===== src/rtl/led7seg_pkg.sv =====
// Shared definitions for the scanned 7-segment / 74HC595 display driver:
// segment codes (common-anode form), scan FSM states and shift word width.
package led7seg_pkg;

  localparam int WORD_W = 16;

  localparam logic [7:0] SEG_0     = 8'hC0;
  localparam logic [7:0] SEG_1     = 8'hF9;
  localparam logic [7:0] SEG_2     = 8'hA4;
  localparam logic [7:0] SEG_3     = 8'hB0;
  localparam logic [7:0] SEG_4     = 8'h99;
  localparam logic [7:0] SEG_5     = 8'h92;
  localparam logic [7:0] SEG_6     = 8'h82;
  localparam logic [7:0] SEG_7     = 8'hF8;
  localparam logic [7:0] SEG_8     = 8'h80;
  localparam logic [7:0] SEG_9     = 8'h90;
  localparam logic [7:0] SEG_A     = 8'h88;
  localparam logic [7:0] SEG_B     = 8'h83;
  localparam logic [7:0] SEG_C     = 8'hC6;
  localparam logic [7:0] SEG_D     = 8'hA1;
  localparam logic [7:0] SEG_E     = 8'h86;
  localparam logic [7:0] SEG_F     = 8'h8E;
  localparam logic [7:0] SEG_BLANK = 8'hFF;

  typedef enum logic [2:0] {
    ST_IDLE,
    ST_LOAD,
    ST_SHIFT_LO,
    ST_SHIFT_HI,
    ST_LATCH_HI,
    ST_LATCH_LO
  } scan_state_e;

  function automatic logic [7:0] seg_ca(input logic [3:0] code);
    logic [7:0] seg;
    case (code)
      4'h0:    seg = SEG_0;
      4'h1:    seg = SEG_1;
      4'h2:    seg = SEG_2;
      4'h3:    seg = SEG_3;
      4'h4:    seg = SEG_4;
      4'h5:    seg = SEG_5;
      4'h6:    seg = SEG_6;
      4'h7:    seg = SEG_7;
      4'h8:    seg = SEG_8;
      4'h9:    seg = SEG_9;
      4'hA:    seg = SEG_A;
      4'hB:    seg = SEG_B;
      4'hC:    seg = SEG_C;
      4'hD:    seg = SEG_D;
      4'hE:    seg = SEG_E;
      default: seg = SEG_F;
    endcase
    return seg;
  endfunction

endpackage


===== src/rtl/led7seg_hex_decode.sv =====
// Combinational digit-code to segment-byte decoder (bit order DP G F E D C B A),
// with blanking, decimal point and selectable segment polarity.
module led7seg_hex_decode
  import led7seg_pkg::*;
#(
  parameter int HEX_EN       = 0,
  parameter int COMMON_ANODE = 1
) (
  input  logic [3:0] code_i,
  input  logic       dp_i,
  input  logic       blank_i,
  output logic [7:0] seg_o
);

  logic [7:0] seg_ca_w;

  // A blanked digit keeps its decimal point; polarity is applied last.
  always_comb begin
    seg_ca_w = SEG_BLANK;
    if (!blank_i && ((code_i < 4'd10) || (HEX_EN != 0))) begin
      seg_ca_w = seg_ca(code_i);
    end
    if (dp_i) begin
      seg_ca_w[7] = 1'b0;
    end
    seg_o = (COMMON_ANODE != 0) ? seg_ca_w : ~seg_ca_w;
  end

endmodule


===== src/rtl/led7seg_scan_hc595.sv =====
// Multi-digit 7-segment scanner that serialises {seg, sel} words, one digit
// at a time, into two chained 74HC595 registers via SER/SRCLK/RCLK.
module led7seg_scan_hc595
  import led7seg_pkg::*;
#(
  parameter int NUM_DIGITS     = 4,
  parameter int SCLK_DIV       = 2,
  parameter int HEX_EN         = 0,
  parameter int COMMON_ANODE   = 1,
  parameter int SEL_ACTIVE_LOW = 0
) (
  input  logic                    clk,
  input  logic                    rst_n,
  input  logic                    enable,
  input  logic [4*NUM_DIGITS-1:0] digits,
  input  logic [NUM_DIGITS-1:0]   dp,
  input  logic                    blank_lz,
  output logic                    hc_ser,
  output logic                    hc_srclk,
  output logic                    hc_rclk,
  output logic                    frame_done
);

  localparam int IDX_W = (NUM_DIGITS > 1) ? $clog2(NUM_DIGITS) : 1;
  localparam int CNT_W = (SCLK_DIV > 1) ? $clog2(SCLK_DIV) : 1;
  localparam int BIT_W = $clog2(WORD_W);
  localparam logic [IDX_W-1:0] LAST_IDX = IDX_W'(NUM_DIGITS - 1);
  localparam logic [CNT_W-1:0] LAST_CNT = CNT_W'(SCLK_DIV - 1);
  localparam logic [BIT_W-1:0] LAST_BIT = BIT_W'(WORD_W - 1);

  scan_state_e             state_q, state_d;
  logic [IDX_W-1:0]        idx_q, idx_d;
  logic [CNT_W-1:0]        cnt_q, cnt_d;
  logic [BIT_W-1:0]        bit_q, bit_d;
  logic [WORD_W-1:0]       shift_q, shift_d;
  logic [4*NUM_DIGITS-1:0] digits_q, digits_d;
  logic [NUM_DIGITS-1:0]   dp_q, dp_d;
  logic                    blz_q, blz_d;
  logic                    frame_done_q, frame_done_d;

  logic                    use_live;
  logic [4*NUM_DIGITS-1:0] src_digits;
  logic [NUM_DIGITS-1:0]   src_dp;
  logic                    src_blz;
  logic [3:0]              cur_code;
  logic                    cur_dp;
  logic                    lz_blank;
  logic                    leading;
  logic [7:0]              sel_raw;
  logic [7:0]              sel;
  logic [7:0]              seg;
  logic [WORD_W-1:0]       word;
  logic                    div_last;

  // Digit 0's LOAD reads the live inputs (it is the cycle the snapshot is
  // taken); every later digit of the frame reads the snapshot.
  assign use_live   = (state_q == ST_LOAD) && (idx_q == '0);
  assign src_digits = use_live ? digits : digits_q;
  assign src_dp     = use_live ? dp : dp_q;
  assign src_blz    = use_live ? blank_lz : blz_q;

  always_comb begin
    cur_code = 4'd0;
    cur_dp   = 1'b0;
    sel_raw  = 8'd0;
    lz_blank = 1'b0;
    leading  = src_blz;
    for (int k = 0; k < NUM_DIGITS; k++) begin
      if (idx_q == IDX_W'(k)) begin
        cur_code   = src_digits[4*k +: 4];
        cur_dp     = src_dp[k];
        sel_raw[k] = 1'b1;
      end
    end
    // Walk down from the MSD; a digit is leading-zero blank only while every
    // digit at or above it is zero. Digit 0 is never considered.
    for (int k = NUM_DIGITS - 1; k > 0; k--) begin
      if (src_digits[4*k +: 4] != 4'd0) begin
        leading = 1'b0;
      end
      if (idx_q == IDX_W'(k)) begin
        lz_blank = leading;
      end
    end
    sel = (SEL_ACTIVE_LOW != 0) ? ~sel_raw : sel_raw;
  end

  led7seg_hex_decode #(
    .HEX_EN       (HEX_EN),
    .COMMON_ANODE (COMMON_ANODE)
  ) u_decode (
    .code_i  (cur_code),
    .dp_i    (cur_dp),
    .blank_i (lz_blank),
    .seg_o   (seg)
  );

  assign word     = {seg, sel};
  assign div_last = (cnt_q == LAST_CNT);

  always_ff @(posedge clk or negedge rst_n) begin
    if (!rst_n) begin
      state_q      <= ST_IDLE;
      idx_q        <= '0;
      cnt_q        <= '0;
      bit_q        <= '0;
      shift_q      <= '0;
      digits_q     <= '0;
      dp_q         <= '0;
      blz_q        <= 1'b0;
      frame_done_q <= 1'b0;
    end else begin
      state_q      <= state_d;
      idx_q        <= idx_d;
      cnt_q        <= cnt_d;
      bit_q        <= bit_d;
      shift_q      <= shift_d;
      digits_q     <= digits_d;
      dp_q         <= dp_d;
      blz_q        <= blz_d;
      frame_done_q <= frame_done_d;
    end
  end

  always_comb begin
    state_d      = state_q;
    idx_d        = idx_q;
    cnt_d        = cnt_q;
    bit_d        = bit_q;
    shift_d      = shift_q;
    digits_d     = digits_q;
    dp_d         = dp_q;
    blz_d        = blz_q;
    frame_done_d = 1'b0;
    case (state_q)
      ST_IDLE: begin
        idx_d = '0;
        if (enable) begin
          state_d = ST_LOAD;
        end
      end
      ST_LOAD: begin
        shift_d = word;
        cnt_d   = '0;
        bit_d   = '0;
        state_d = ST_SHIFT_LO;
        if (idx_q == '0) begin
          digits_d = digits;
          dp_d     = dp;
          blz_d    = blank_lz;
        end
      end
      ST_SHIFT_LO: begin
        if (div_last) begin
          cnt_d   = '0;
          state_d = ST_SHIFT_HI;
        end else begin
          cnt_d = cnt_q + CNT_W'(1);
        end
      end
      ST_SHIFT_HI: begin
        if (div_last) begin
          cnt_d = '0;
          if (bit_q == LAST_BIT) begin
            state_d = ST_LATCH_HI;
          end else begin
            bit_d   = bit_q + BIT_W'(1);
            shift_d = {shift_q[WORD_W-2:0], 1'b0};
            state_d = ST_SHIFT_LO;
          end
        end else begin
          cnt_d = cnt_q + CNT_W'(1);
        end
      end
      ST_LATCH_HI: begin
        if (div_last) begin
          cnt_d   = '0;
          state_d = ST_LATCH_LO;
        end else begin
          cnt_d = cnt_q + CNT_W'(1);
        end
      end
      ST_LATCH_LO: begin
        if (div_last) begin
          cnt_d        = '0;
          frame_done_d = (idx_q == LAST_IDX);
          if (!enable || (idx_q == LAST_IDX)) begin
            idx_d = '0;
          end else begin
            idx_d = idx_q + IDX_W'(1);
          end
          state_d = enable ? ST_LOAD : ST_IDLE;
        end else begin
          cnt_d = cnt_q + CNT_W'(1);
        end
      end
      default: begin
        state_d = ST_IDLE;
        idx_d   = '0;
      end
    endcase
  end

  // Pins are decoded from the registered state so reset clears them at once.
  always_comb begin
    hc_ser   = 1'b0;
    hc_srclk = 1'b0;
    hc_rclk  = 1'b0;
    case (state_q)
      ST_LOAD:     hc_ser = word[WORD_W-1];
      ST_SHIFT_LO: hc_ser = shift_q[WORD_W-1];
      ST_SHIFT_HI: begin
        hc_ser   = shift_q[WORD_W-1];
        hc_srclk = 1'b1;
      end
      ST_LATCH_HI: hc_rclk = 1'b1;
      default: ;
    endcase
  end

  assign frame_done = frame_done_q;

endmodule


===== config.mk =====
export PLATFORM = asap7
export DESIGN_NAME = led7seg_scan_hc595
export DESIGN_NICKNAME = d
export VERILOG_FILES = /design/src/rtl/led7seg_pkg.sv /design/src/rtl/led7seg_hex_decode.sv /design/src/rtl/led7seg_scan_hc595.sv
export SDC_FILE = /design/constraint.sdc
export NUM_CORES = 1
export LEC_CHECK = 0
export ABC_CLOCK_PERIOD_IN_PS = 220
export BUFFER_PORTS_ARGS = -buffer_cell BUFx2_ASAP7_75t_R
export CORE_ASPECT_RATIO = 1.4
export CORE_MARGIN = 1
export CORE_UTILIZATION = 54
export CORNER = BC
export CTS_CLUSTER_DIAMETER = 40
export DETAILED_ROUTE_END_ITERATION = 12
export PLACE_DENSITY = 0.86
export SETUP_SLACK_MARGIN = 20.0
export SLEW_MARGIN = 15
export SYNTH_ARGS = -nofsm -noshare
export SYNTH_HDL_FRONTEND = slang
export SYNTH_SLANG_ARGS = --single-unit

===== constraint.sdc =====
# times in ps, capacitances in fF
create_clock -name clk -period 220 [get_ports clk]
set_input_delay 0 -clock clk [delete_from_list [all_inputs] [get_ports clk]]
set_output_delay 0 -clock clk [all_outputs]
set_load 1 [all_outputs]

==> flow_summary.json, run 1 <==
{
  "status": "complete, but fails checks",
  "violations": "negative setup slack",
  "via_count": 3758,
  "tritoncts": "done",
  "dr.pass1.iters": 4,
  "setup_ws_ps": -21.95,
  "regToRegStartpoint": "idx_q[0]$_DFFE_PN0P_",
  "postSynthCellCount": 277,
  "hold_viol": 0,
  "fin_util_pct": 77.85,
  "relSlewSlack_pct": 64.60,
  "path_class": "reg -> out",
  "synth_top_cell_area_share_pct": 45.48,
  "syn_area_um2": 40.01,
  "synth.avg_cell_area_um2": 0.1444,
  "rr_endpoint": "shift_q[10]$_DFFE_PN0P_",
  "ir_worst_vdd_uv": 5521,
  "final_layout_size_suffix_gt1_share_pct": 43.53,
  "final_area_um2": 56.28,
  "wl_um": 1126,
  "seq_area_frac_synth_pct": 45.48,
  "grt_pass1_vias": 3264,
  "globalplace.congestion": 0.5453,
  "hold_path.class": "in -> async",
  "grt_overflow": 0,
  "dp_slack_ps": -14.74,
  "cts_sinks": 48,
  "maxSlewViolCount": 0,
  "core_area_um2": 72.29,
  "cts-root-buf": "BUFx2",
  "crit_path_end": "hc_ser",
  "antenna_cells": 0,
  "die_w_um": 9.274,
  "avgViaCountPerCell": 6.985,
  "start_kind": "flop",
  "synth_area_leaders": "DFFASRHQNx1 (45%), AO21x1 (7.2%), NOR2x1 (4.6%), OR3x1 (4.6%), AND3x1 (3.3%)",
  "endpoint_kind": "output port",
  "numPortBuffers": 27,
  "path_clk_slew_ps": 29,
  "die-area_um2": 113.0,
  "yosys_register_bits": 48,
  "rrSetupSlack_ps": -21,
  "finClkSkew_ps": 4.590,
  "grt_first_pass_wirelength_um": 1533,
  "areaGrowthSynthToFinish_pct": 40.67,
  "antenna_left": 0,
  "grtUsageTotal_pct": 10.42,
  "num_rows": 37,
  "grt_max_degree": 31,
  "max-cap-violations": 0,
  "setup_viol": 8,
  "layout_commonest_cell": "BUFx2",
  "worst_skew_pair.late_latency_ps": 42,
  "drc_errors": 0,
  "cp_max_fo": 13,
  "dpl-instance-area_um2": 48.43,
  "worstMarginPinSlew_ps": 113.3,
  "hpwl_um": 569.5,
  "fin_nets": 489,
  "io_pins": 28,
  "die_height_um": 12.18,
  "p_leak_nw": 31.47,
  "rsz0062_at_grt": "true",
  "first_iter_violations": 78,
  "synth_cell_types": 39,
  "period_share_pct": 110.0,
  "power.density_nw_per_um2": 26650,
  "crit_start": "state_q[2]$_DFFE_PN0P_",
  "cp.arrival_ps": 242,
  "synth_top_area_cell": "DFFASRHQNx1",
  "synth_warnings": 1,
  "required_ps": 220,
  "h-tree-depth": 2,
  "reg2reg_depth": 10,
  "numCtsBuffers": 5,
  "cts_buffer_depth": 2,
  "final_cell_mix": "BUFx2 (93), DFFASRHQNx1 (48), TIEHIx1 (48), BUFx3 (46), AO21x1 (33)",
  "fmax_mhz": 4133,
  "min_period_ps": 242.0,
  "wl_per_cell_um": 2.093,
  "initial_core_util_pct": 55.35
}
Yosys cell counts (all sizes together):
cell       number
AO221           5
AO32            2
NAND3           1
OA21            6
XNOR2           4
NOR2           22
XOR2            3
TIEHI           1
MAJ             1
OAI21           9
OAI22           3
OA211           9
OR3            21
AND4            7
NAND2           7
AND5            1
AND3           15
AOI21           5
OR5             4
INV            27
AO21           33
AO22            3
DFFASRHQN      48
BUF            15
OR2             5
NOR3            1
OR4             7
AND2            7
AOI211          4
AOI22           1
cell families after synthesis:
kind of cell,Yosys count,share of synthesized area [%]
buffers and inverters,42,6.159
and+or+nand+nor,98,23.00
DFF,48,45.48
adders and majority gates,1,0.3280
AOI/OAI and AO/OA,80,22.12
xor gates and xnor gates,7,2.806
other,1,0.1093
stage by stage:
step / TNS (ps) / hold slack, ps / power [W] / std cells
after floorplan: -67.79 / -16.90 / 0.001046 / 324
after global placement: -61.73 / 14.85 / 0.001174 / 447
after detailed placement: -84.99 / 15.01 / 0.001185 / 447
after CTS: -119.8 / 3.053 / 0.001382 / 524
after global routing: -183.0 / 3.125 / 0.001536 / 538
final: -160.3 / 1.015 / 0.001500 / 538
state kept, by name, summed over array words and instances, names as in the netlist:
register and cells:
digits_q 16, shift_q 16, bit_q 4, dp_q 4, state_q 3, idx_q 2, blz_q 1, cnt_q 1
frame_done 1
report_power, final:
| group | switching [W] | leakage, nW | total [W] | internal (W) |
|---|---|---|---|---|
| clock | 0.000102 | 0.266 | 0.000136 | 0.0000337 |
| sequential | 0.0000939 | 5.36 | 0.000534 | 0.000440 |
| combinational | 0.000372 | 25.8 | 0.000830 | 0.000458 |
cell type report:
class	count	area, µm²
clock buffers	5	0.3645
clock inverters	1	0.07290
tie cells	48	2.100
well taps	74	2.158
repair buffers	149	12.57
inverters	27	1.283
multi-input cells	186	19.54
fillers	244	16.01
flip-flops and latches	48	18.20
repair_timing:
action,CTS,global route
endpoints found under the hold margin,71,0
hold buffers,62,0
setup buffers,9,12
pin swaps,20,27
gates resized for setup,9,22
cloned,0,2
setup endpoints to repair,13,27
critical path, stage by stage, from the launching register on:
cell,delay [ps]
DFFASRHQNx1,50
BUFx3,28
AND3x1,20
OA211x2,23
AO21x1,16
AO221x1,24
AO32x1,24
BUFx3,13
how the worst min path moves through the flow:
stage | end | slack [ps]
floorplan | bit_q[0]$_DFFE_PN0P_ | -17
global placement | dp_q[3]$_DFFE_PN0P_ | 15
detailed placement | dp_q[3]$_DFFE_PN0P_ | 15
CTS | dp_q[3]$_DFFE_PN0P_ | 3
global route | dp_q[3]$_DFFE_PN0P_ | 3
finish | digits_q[0]$_DFFE_PN0P_ | 1
per-layer routing:
layer	global-route usage, %	share of wire, %	vias to the layer above	routed length (µm)
M7	0	0	-	0
M6	0	0	0	0
M5	2.001	2.4	0	27
M4	2.365	12	33	138
M3	24.69	57	403	644
M2	20.99	28	2013	316
M1	-	-	1309	-
(Power assumes the default switching activity.)
==> run 2: changes to the inputs <==
--- a/config.mk
+++ b/config.mk
@@ -5,15 +5,16 @@
 export SDC_FILE = /design/constraint.sdc
 export NUM_CORES = 1
 export LEC_CHECK = 0
+export ABC_AREA = 1
 export ABC_CLOCK_PERIOD_IN_PS = 220
 export BUFFER_PORTS_ARGS = -buffer_cell BUFx2_ASAP7_75t_R
 export CORE_ASPECT_RATIO = 1.4
 export CORE_MARGIN = 1
-export CORE_UTILIZATION = 54
+export CORE_UTILIZATION = 55
 export CORNER = BC
 export CTS_CLUSTER_DIAMETER = 40
 export DETAILED_ROUTE_END_ITERATION = 12
-export PLACE_DENSITY = 0.86
+export PLACE_DENSITY = 0.87
 export SETUP_SLACK_MARGIN = 20.0
 export SLEW_MARGIN = 15
 export SYNTH_ARGS = -nofsm -noshare
==> run 2 against run 1 <==
Against the previous run: the run still ends with negative setup slack unresolved; sequential share of layout area decreased by 4.5 points; area after synthesis grew 14%; wire length grew 29%; flip-flop and latch count is the same; final area rose by 16%; largest cell class unchanged.
==> flow_summary.json, run 2 <==
{
  "areaGrowthSynthToFinish_pct": 43.59,
  "dp.cells": 538,
  "power.density_nw_per_um2": 39760,
  "p_leak_nw": 37.17,
  "violations": "negative setup slack",
  "synth_warnings": 1,
  "start_kind": "flop",
  "dpl-instance-area_um2": 55.55,
  "required_ps": 250,
  "grt_first_pass_wirelength_um": 1891,
  "final_cells": 637,
  "hpwl_um": 704.8,
  "synth_top_area_cell": "DFFASRHQNx1",
  "layout_commonest_cell": "BUFx2",
  "cp_max_fo": 9,
  "fmax_mhz": 3725,
  "crit_slowest_cell": "DFFASRHQNx1",
  "die_height_um": 12.77,
  "grt_pass1_vias": 3832,
  "m3_length_um": 812,
  "synthTopCellsByCount": "INVx1 (76), DFFASRHQNx1 (48), NAND2x1 (38), NOR2x1 (36), OAI21x1 (30)",
  "dr.pass1.iters": 4,
  "fin_tns_setup_ps": -596.6,
  "synth_top_cell_area_share_pct": 39.94,
  "worst_path_most_repeated_cell": "OAI21x1",
  "final_cell_mix": "BUFx2 (85), INVx1 (71), BUFx3 (68), DFFASRHQNx1 (48), TIEHIx1 (48)",
  "cts_buffer_depth": 2,
  "via_count": 4342,
  "initial_core_util_pct": 56.83,
  "grt_overflow": 0,
  "final_area_um2": 65.42,
  "numCtsBuffers": 5,
  "hold_path.class": "in -> reg",
  "path_clk_slew_ps": 35,
  "synth_area_leaders": "DFFASRHQNx1 (40%), OAI21x1 (7.7%), INVx1 (7.3%), NAND2x1 (7.3%), NOR2x1 (6.9%)",
  "seq_area_frac_synth_pct": 39.94,
  "rsz0062_at_grt": "true",
  "globalplace.congestion": 0.5602,
  "max-cap-violations": 0,
  "yosys_register_bits": 48,
  "syn_area_um2": 45.56,
  "tritoncts": "done",
  "setup_ws_ps": -48.43,
  "avgViaCountPerCell": 6.816,
  "antenna_cells": 0,
  "route.layer.m2.wl_um": 385,
  "numPortBuffers": 27,
  "cts_sinks": 48,
  "synth.avg_cell_area_um2": 0.1298,
  "maxSlewViolCount": 0,
  "first_iter_violations": 68,
  "wl_um": 1447,
  "fillers": 241,
  "period_share_pct": 122.0,
  "cp.arrival_ps": 298,
  "crit_chain": "BUFx3, NAND2x2, NOR2x2, NAND2x2, NOR2x1, OAI21x1, NAND3x2, BUFx6f, OAI21x1, NAND2x1, NOR2x1, OAI21x1, NAND2x1",
  "final_layout_size_suffix_gt1_share_pct": 39.89,
  "largestRegisters": "digits_q: 16 flops, shift_q: 16 flops",
  "ys_async_sr_fraction_pct": 100.0,
  "antenna_left": 0,
  "yosysMostFrequentCell": "INVx1",
  "worstMarginPinSlew_ps": 144.5,
  "hold_viol": 0,
  "fin_util_pct": 81.60,
  "cts-root-buf": "BUFx2",
  "grt_max_degree": 38,
  "setup_viol": 23,
  "grtUsageTotal_pct": 11.92,
  "path_class": "reg -> reg",
  "ir_worst_vdd_uv": 11430,
  "min_period_ps": 268.4,
  "synthFlopType": "DFFASRHQNx1",
  "postSynthCellCount": 351,
  "synth_cell_types": 31,
  "fin_nets": 583,
  "die_w_um": 9.692,
  "wl_per_cell_um": 2.272,
  "endpoint_kind": "flop",
  "die-area_um2": 123.8,
  "h-tree-depth": 2,
  "relSlewSlack_pct": 54.84,
  "drc_errors": 0,
  "critical-path-max-stage-delay_ps": 52,
  "io_pins": 28,
  "num_rows": 39,
  "worst_skew_pair.late_latency_ps": 45,
  "status": "complete, but fails checks",
  "finClkSkew_ps": 6.190,
  "core_area_um2": 80.18,
  "wl_m4_um": 173
}
## run 2: cell count changes after synthesis, moves of 6 or more
cell / change
AND3x1: +6
AND4x1: -6
AO21x1: -17
INVx1: +52
NAND2x1: +32
NAND3x1: +14
NOR2x1: +15
OA211x2: -7
OA21x2: +7
OAI21x1: +21
OR3x1: -21
OR4x1: -7
## run 2: where the power goes
part           total (W)  switching [W]  internal, W
sequential      0.000616       0.000100     0.000516
combinational    0.00181       0.000951     0.000858
clock           0.000177       0.000109    0.0000676
total            0.00260        0.00116      0.00144
## run 2: timing repair
item / CTS / global route
gates cloned: 2 / 0
hold buffers: 53 / 1
setup buffers: 12 / 24
gates resized for setup: 14 / 21
setup endpoints to repair: 20 / 26
endpoints found under the hold margin: 73 / 1
pin swaps: 10 / 20
## run 2: cell families after synthesis
logic type | after synthesis | synth area share [%]
AOI/OAI and AO/OA | 81 | 20.26
buffers and inverters | 92 | 10.56
and+or+nand+nor | 129 | 29.15
other | 1 | 0.09600
DFF | 48 | 39.94
## run 2: per-layer routing
layer	up-vias	part of all wire [%]	GRT usage [%]
M1	1472	-	-
M2	2311	27	21.77
M3	481	56	28.47
M4	78	12	2.915
M5	0	5.2	4.465
M6	0	0	0
M7	-	0	0
## run 2: final timing paths
| path | startpoint | end | slack, ps | cells after the start |
|---|---|---|---|---|
| worst max-delay path | state_q[2]$_DFFE_PN0P_ | shift_q[14]$_DFFE_PN0P_ | -48 | 13 |
| worst min-delay path | dp[3] | dp_q[3]$_DFFE_PN0P_ | 2 | 5 |
| worst max register to register | state_q[2]$_DFFE_PN0P_ | shift_q[14]$_DFFE_PN0P_ | -48 | 13 |
| worst min register to register | shift_q[0]$_DFFE_PN0P_ | shift_q[0]$_DFFE_PN0P_ | 43 | 1 |
| max in group asynchronous | rst_n | shift_q[11]$_DFFE_PN0P_ | 149 | 5 |
| min in group asynchronous | rst_n | idx_q[1]$_DFFE_PN0P_ | 4 | 4 |
## run 2: metrics by stage
stage / setup slack, ps / hold WS, ps / power (W)
global route: -53.97 / -0.1650 / 0.002654
floorplan: -16.74 / -16.90 / 0.001653
detailed placement: -14.29 / 15.22 / 0.001951
global placement: -8.621 / 15.01 / 0.001919
finish: -48.43 / 1.915 / 0.002601
CTS: -29.97 / 0.2880 / 0.002291
## run 2: critical path: cells and delay by family (launching register included)
kind / cells / cell delay [ps]
compound gates: 3 / 37
buf+inv: 2 / 36
flops: 1 / 52
simple gates: 8 / 122
## run 2: layout make-up
type                    instances  area [µm²]  share of cell area, %
tie cells                      48       2.100                  3.209
repair inverters                1     0.07290                 0.1114
well taps                      78       2.274                  3.477
clock buffers                   7      0.6707                  1.025
repair buffers                168       15.19                  23.22
inverters                      77       3.543                  5.416
multi-input cells             210       23.37                  35.73
flip-flops and latches         48       18.20                  27.81
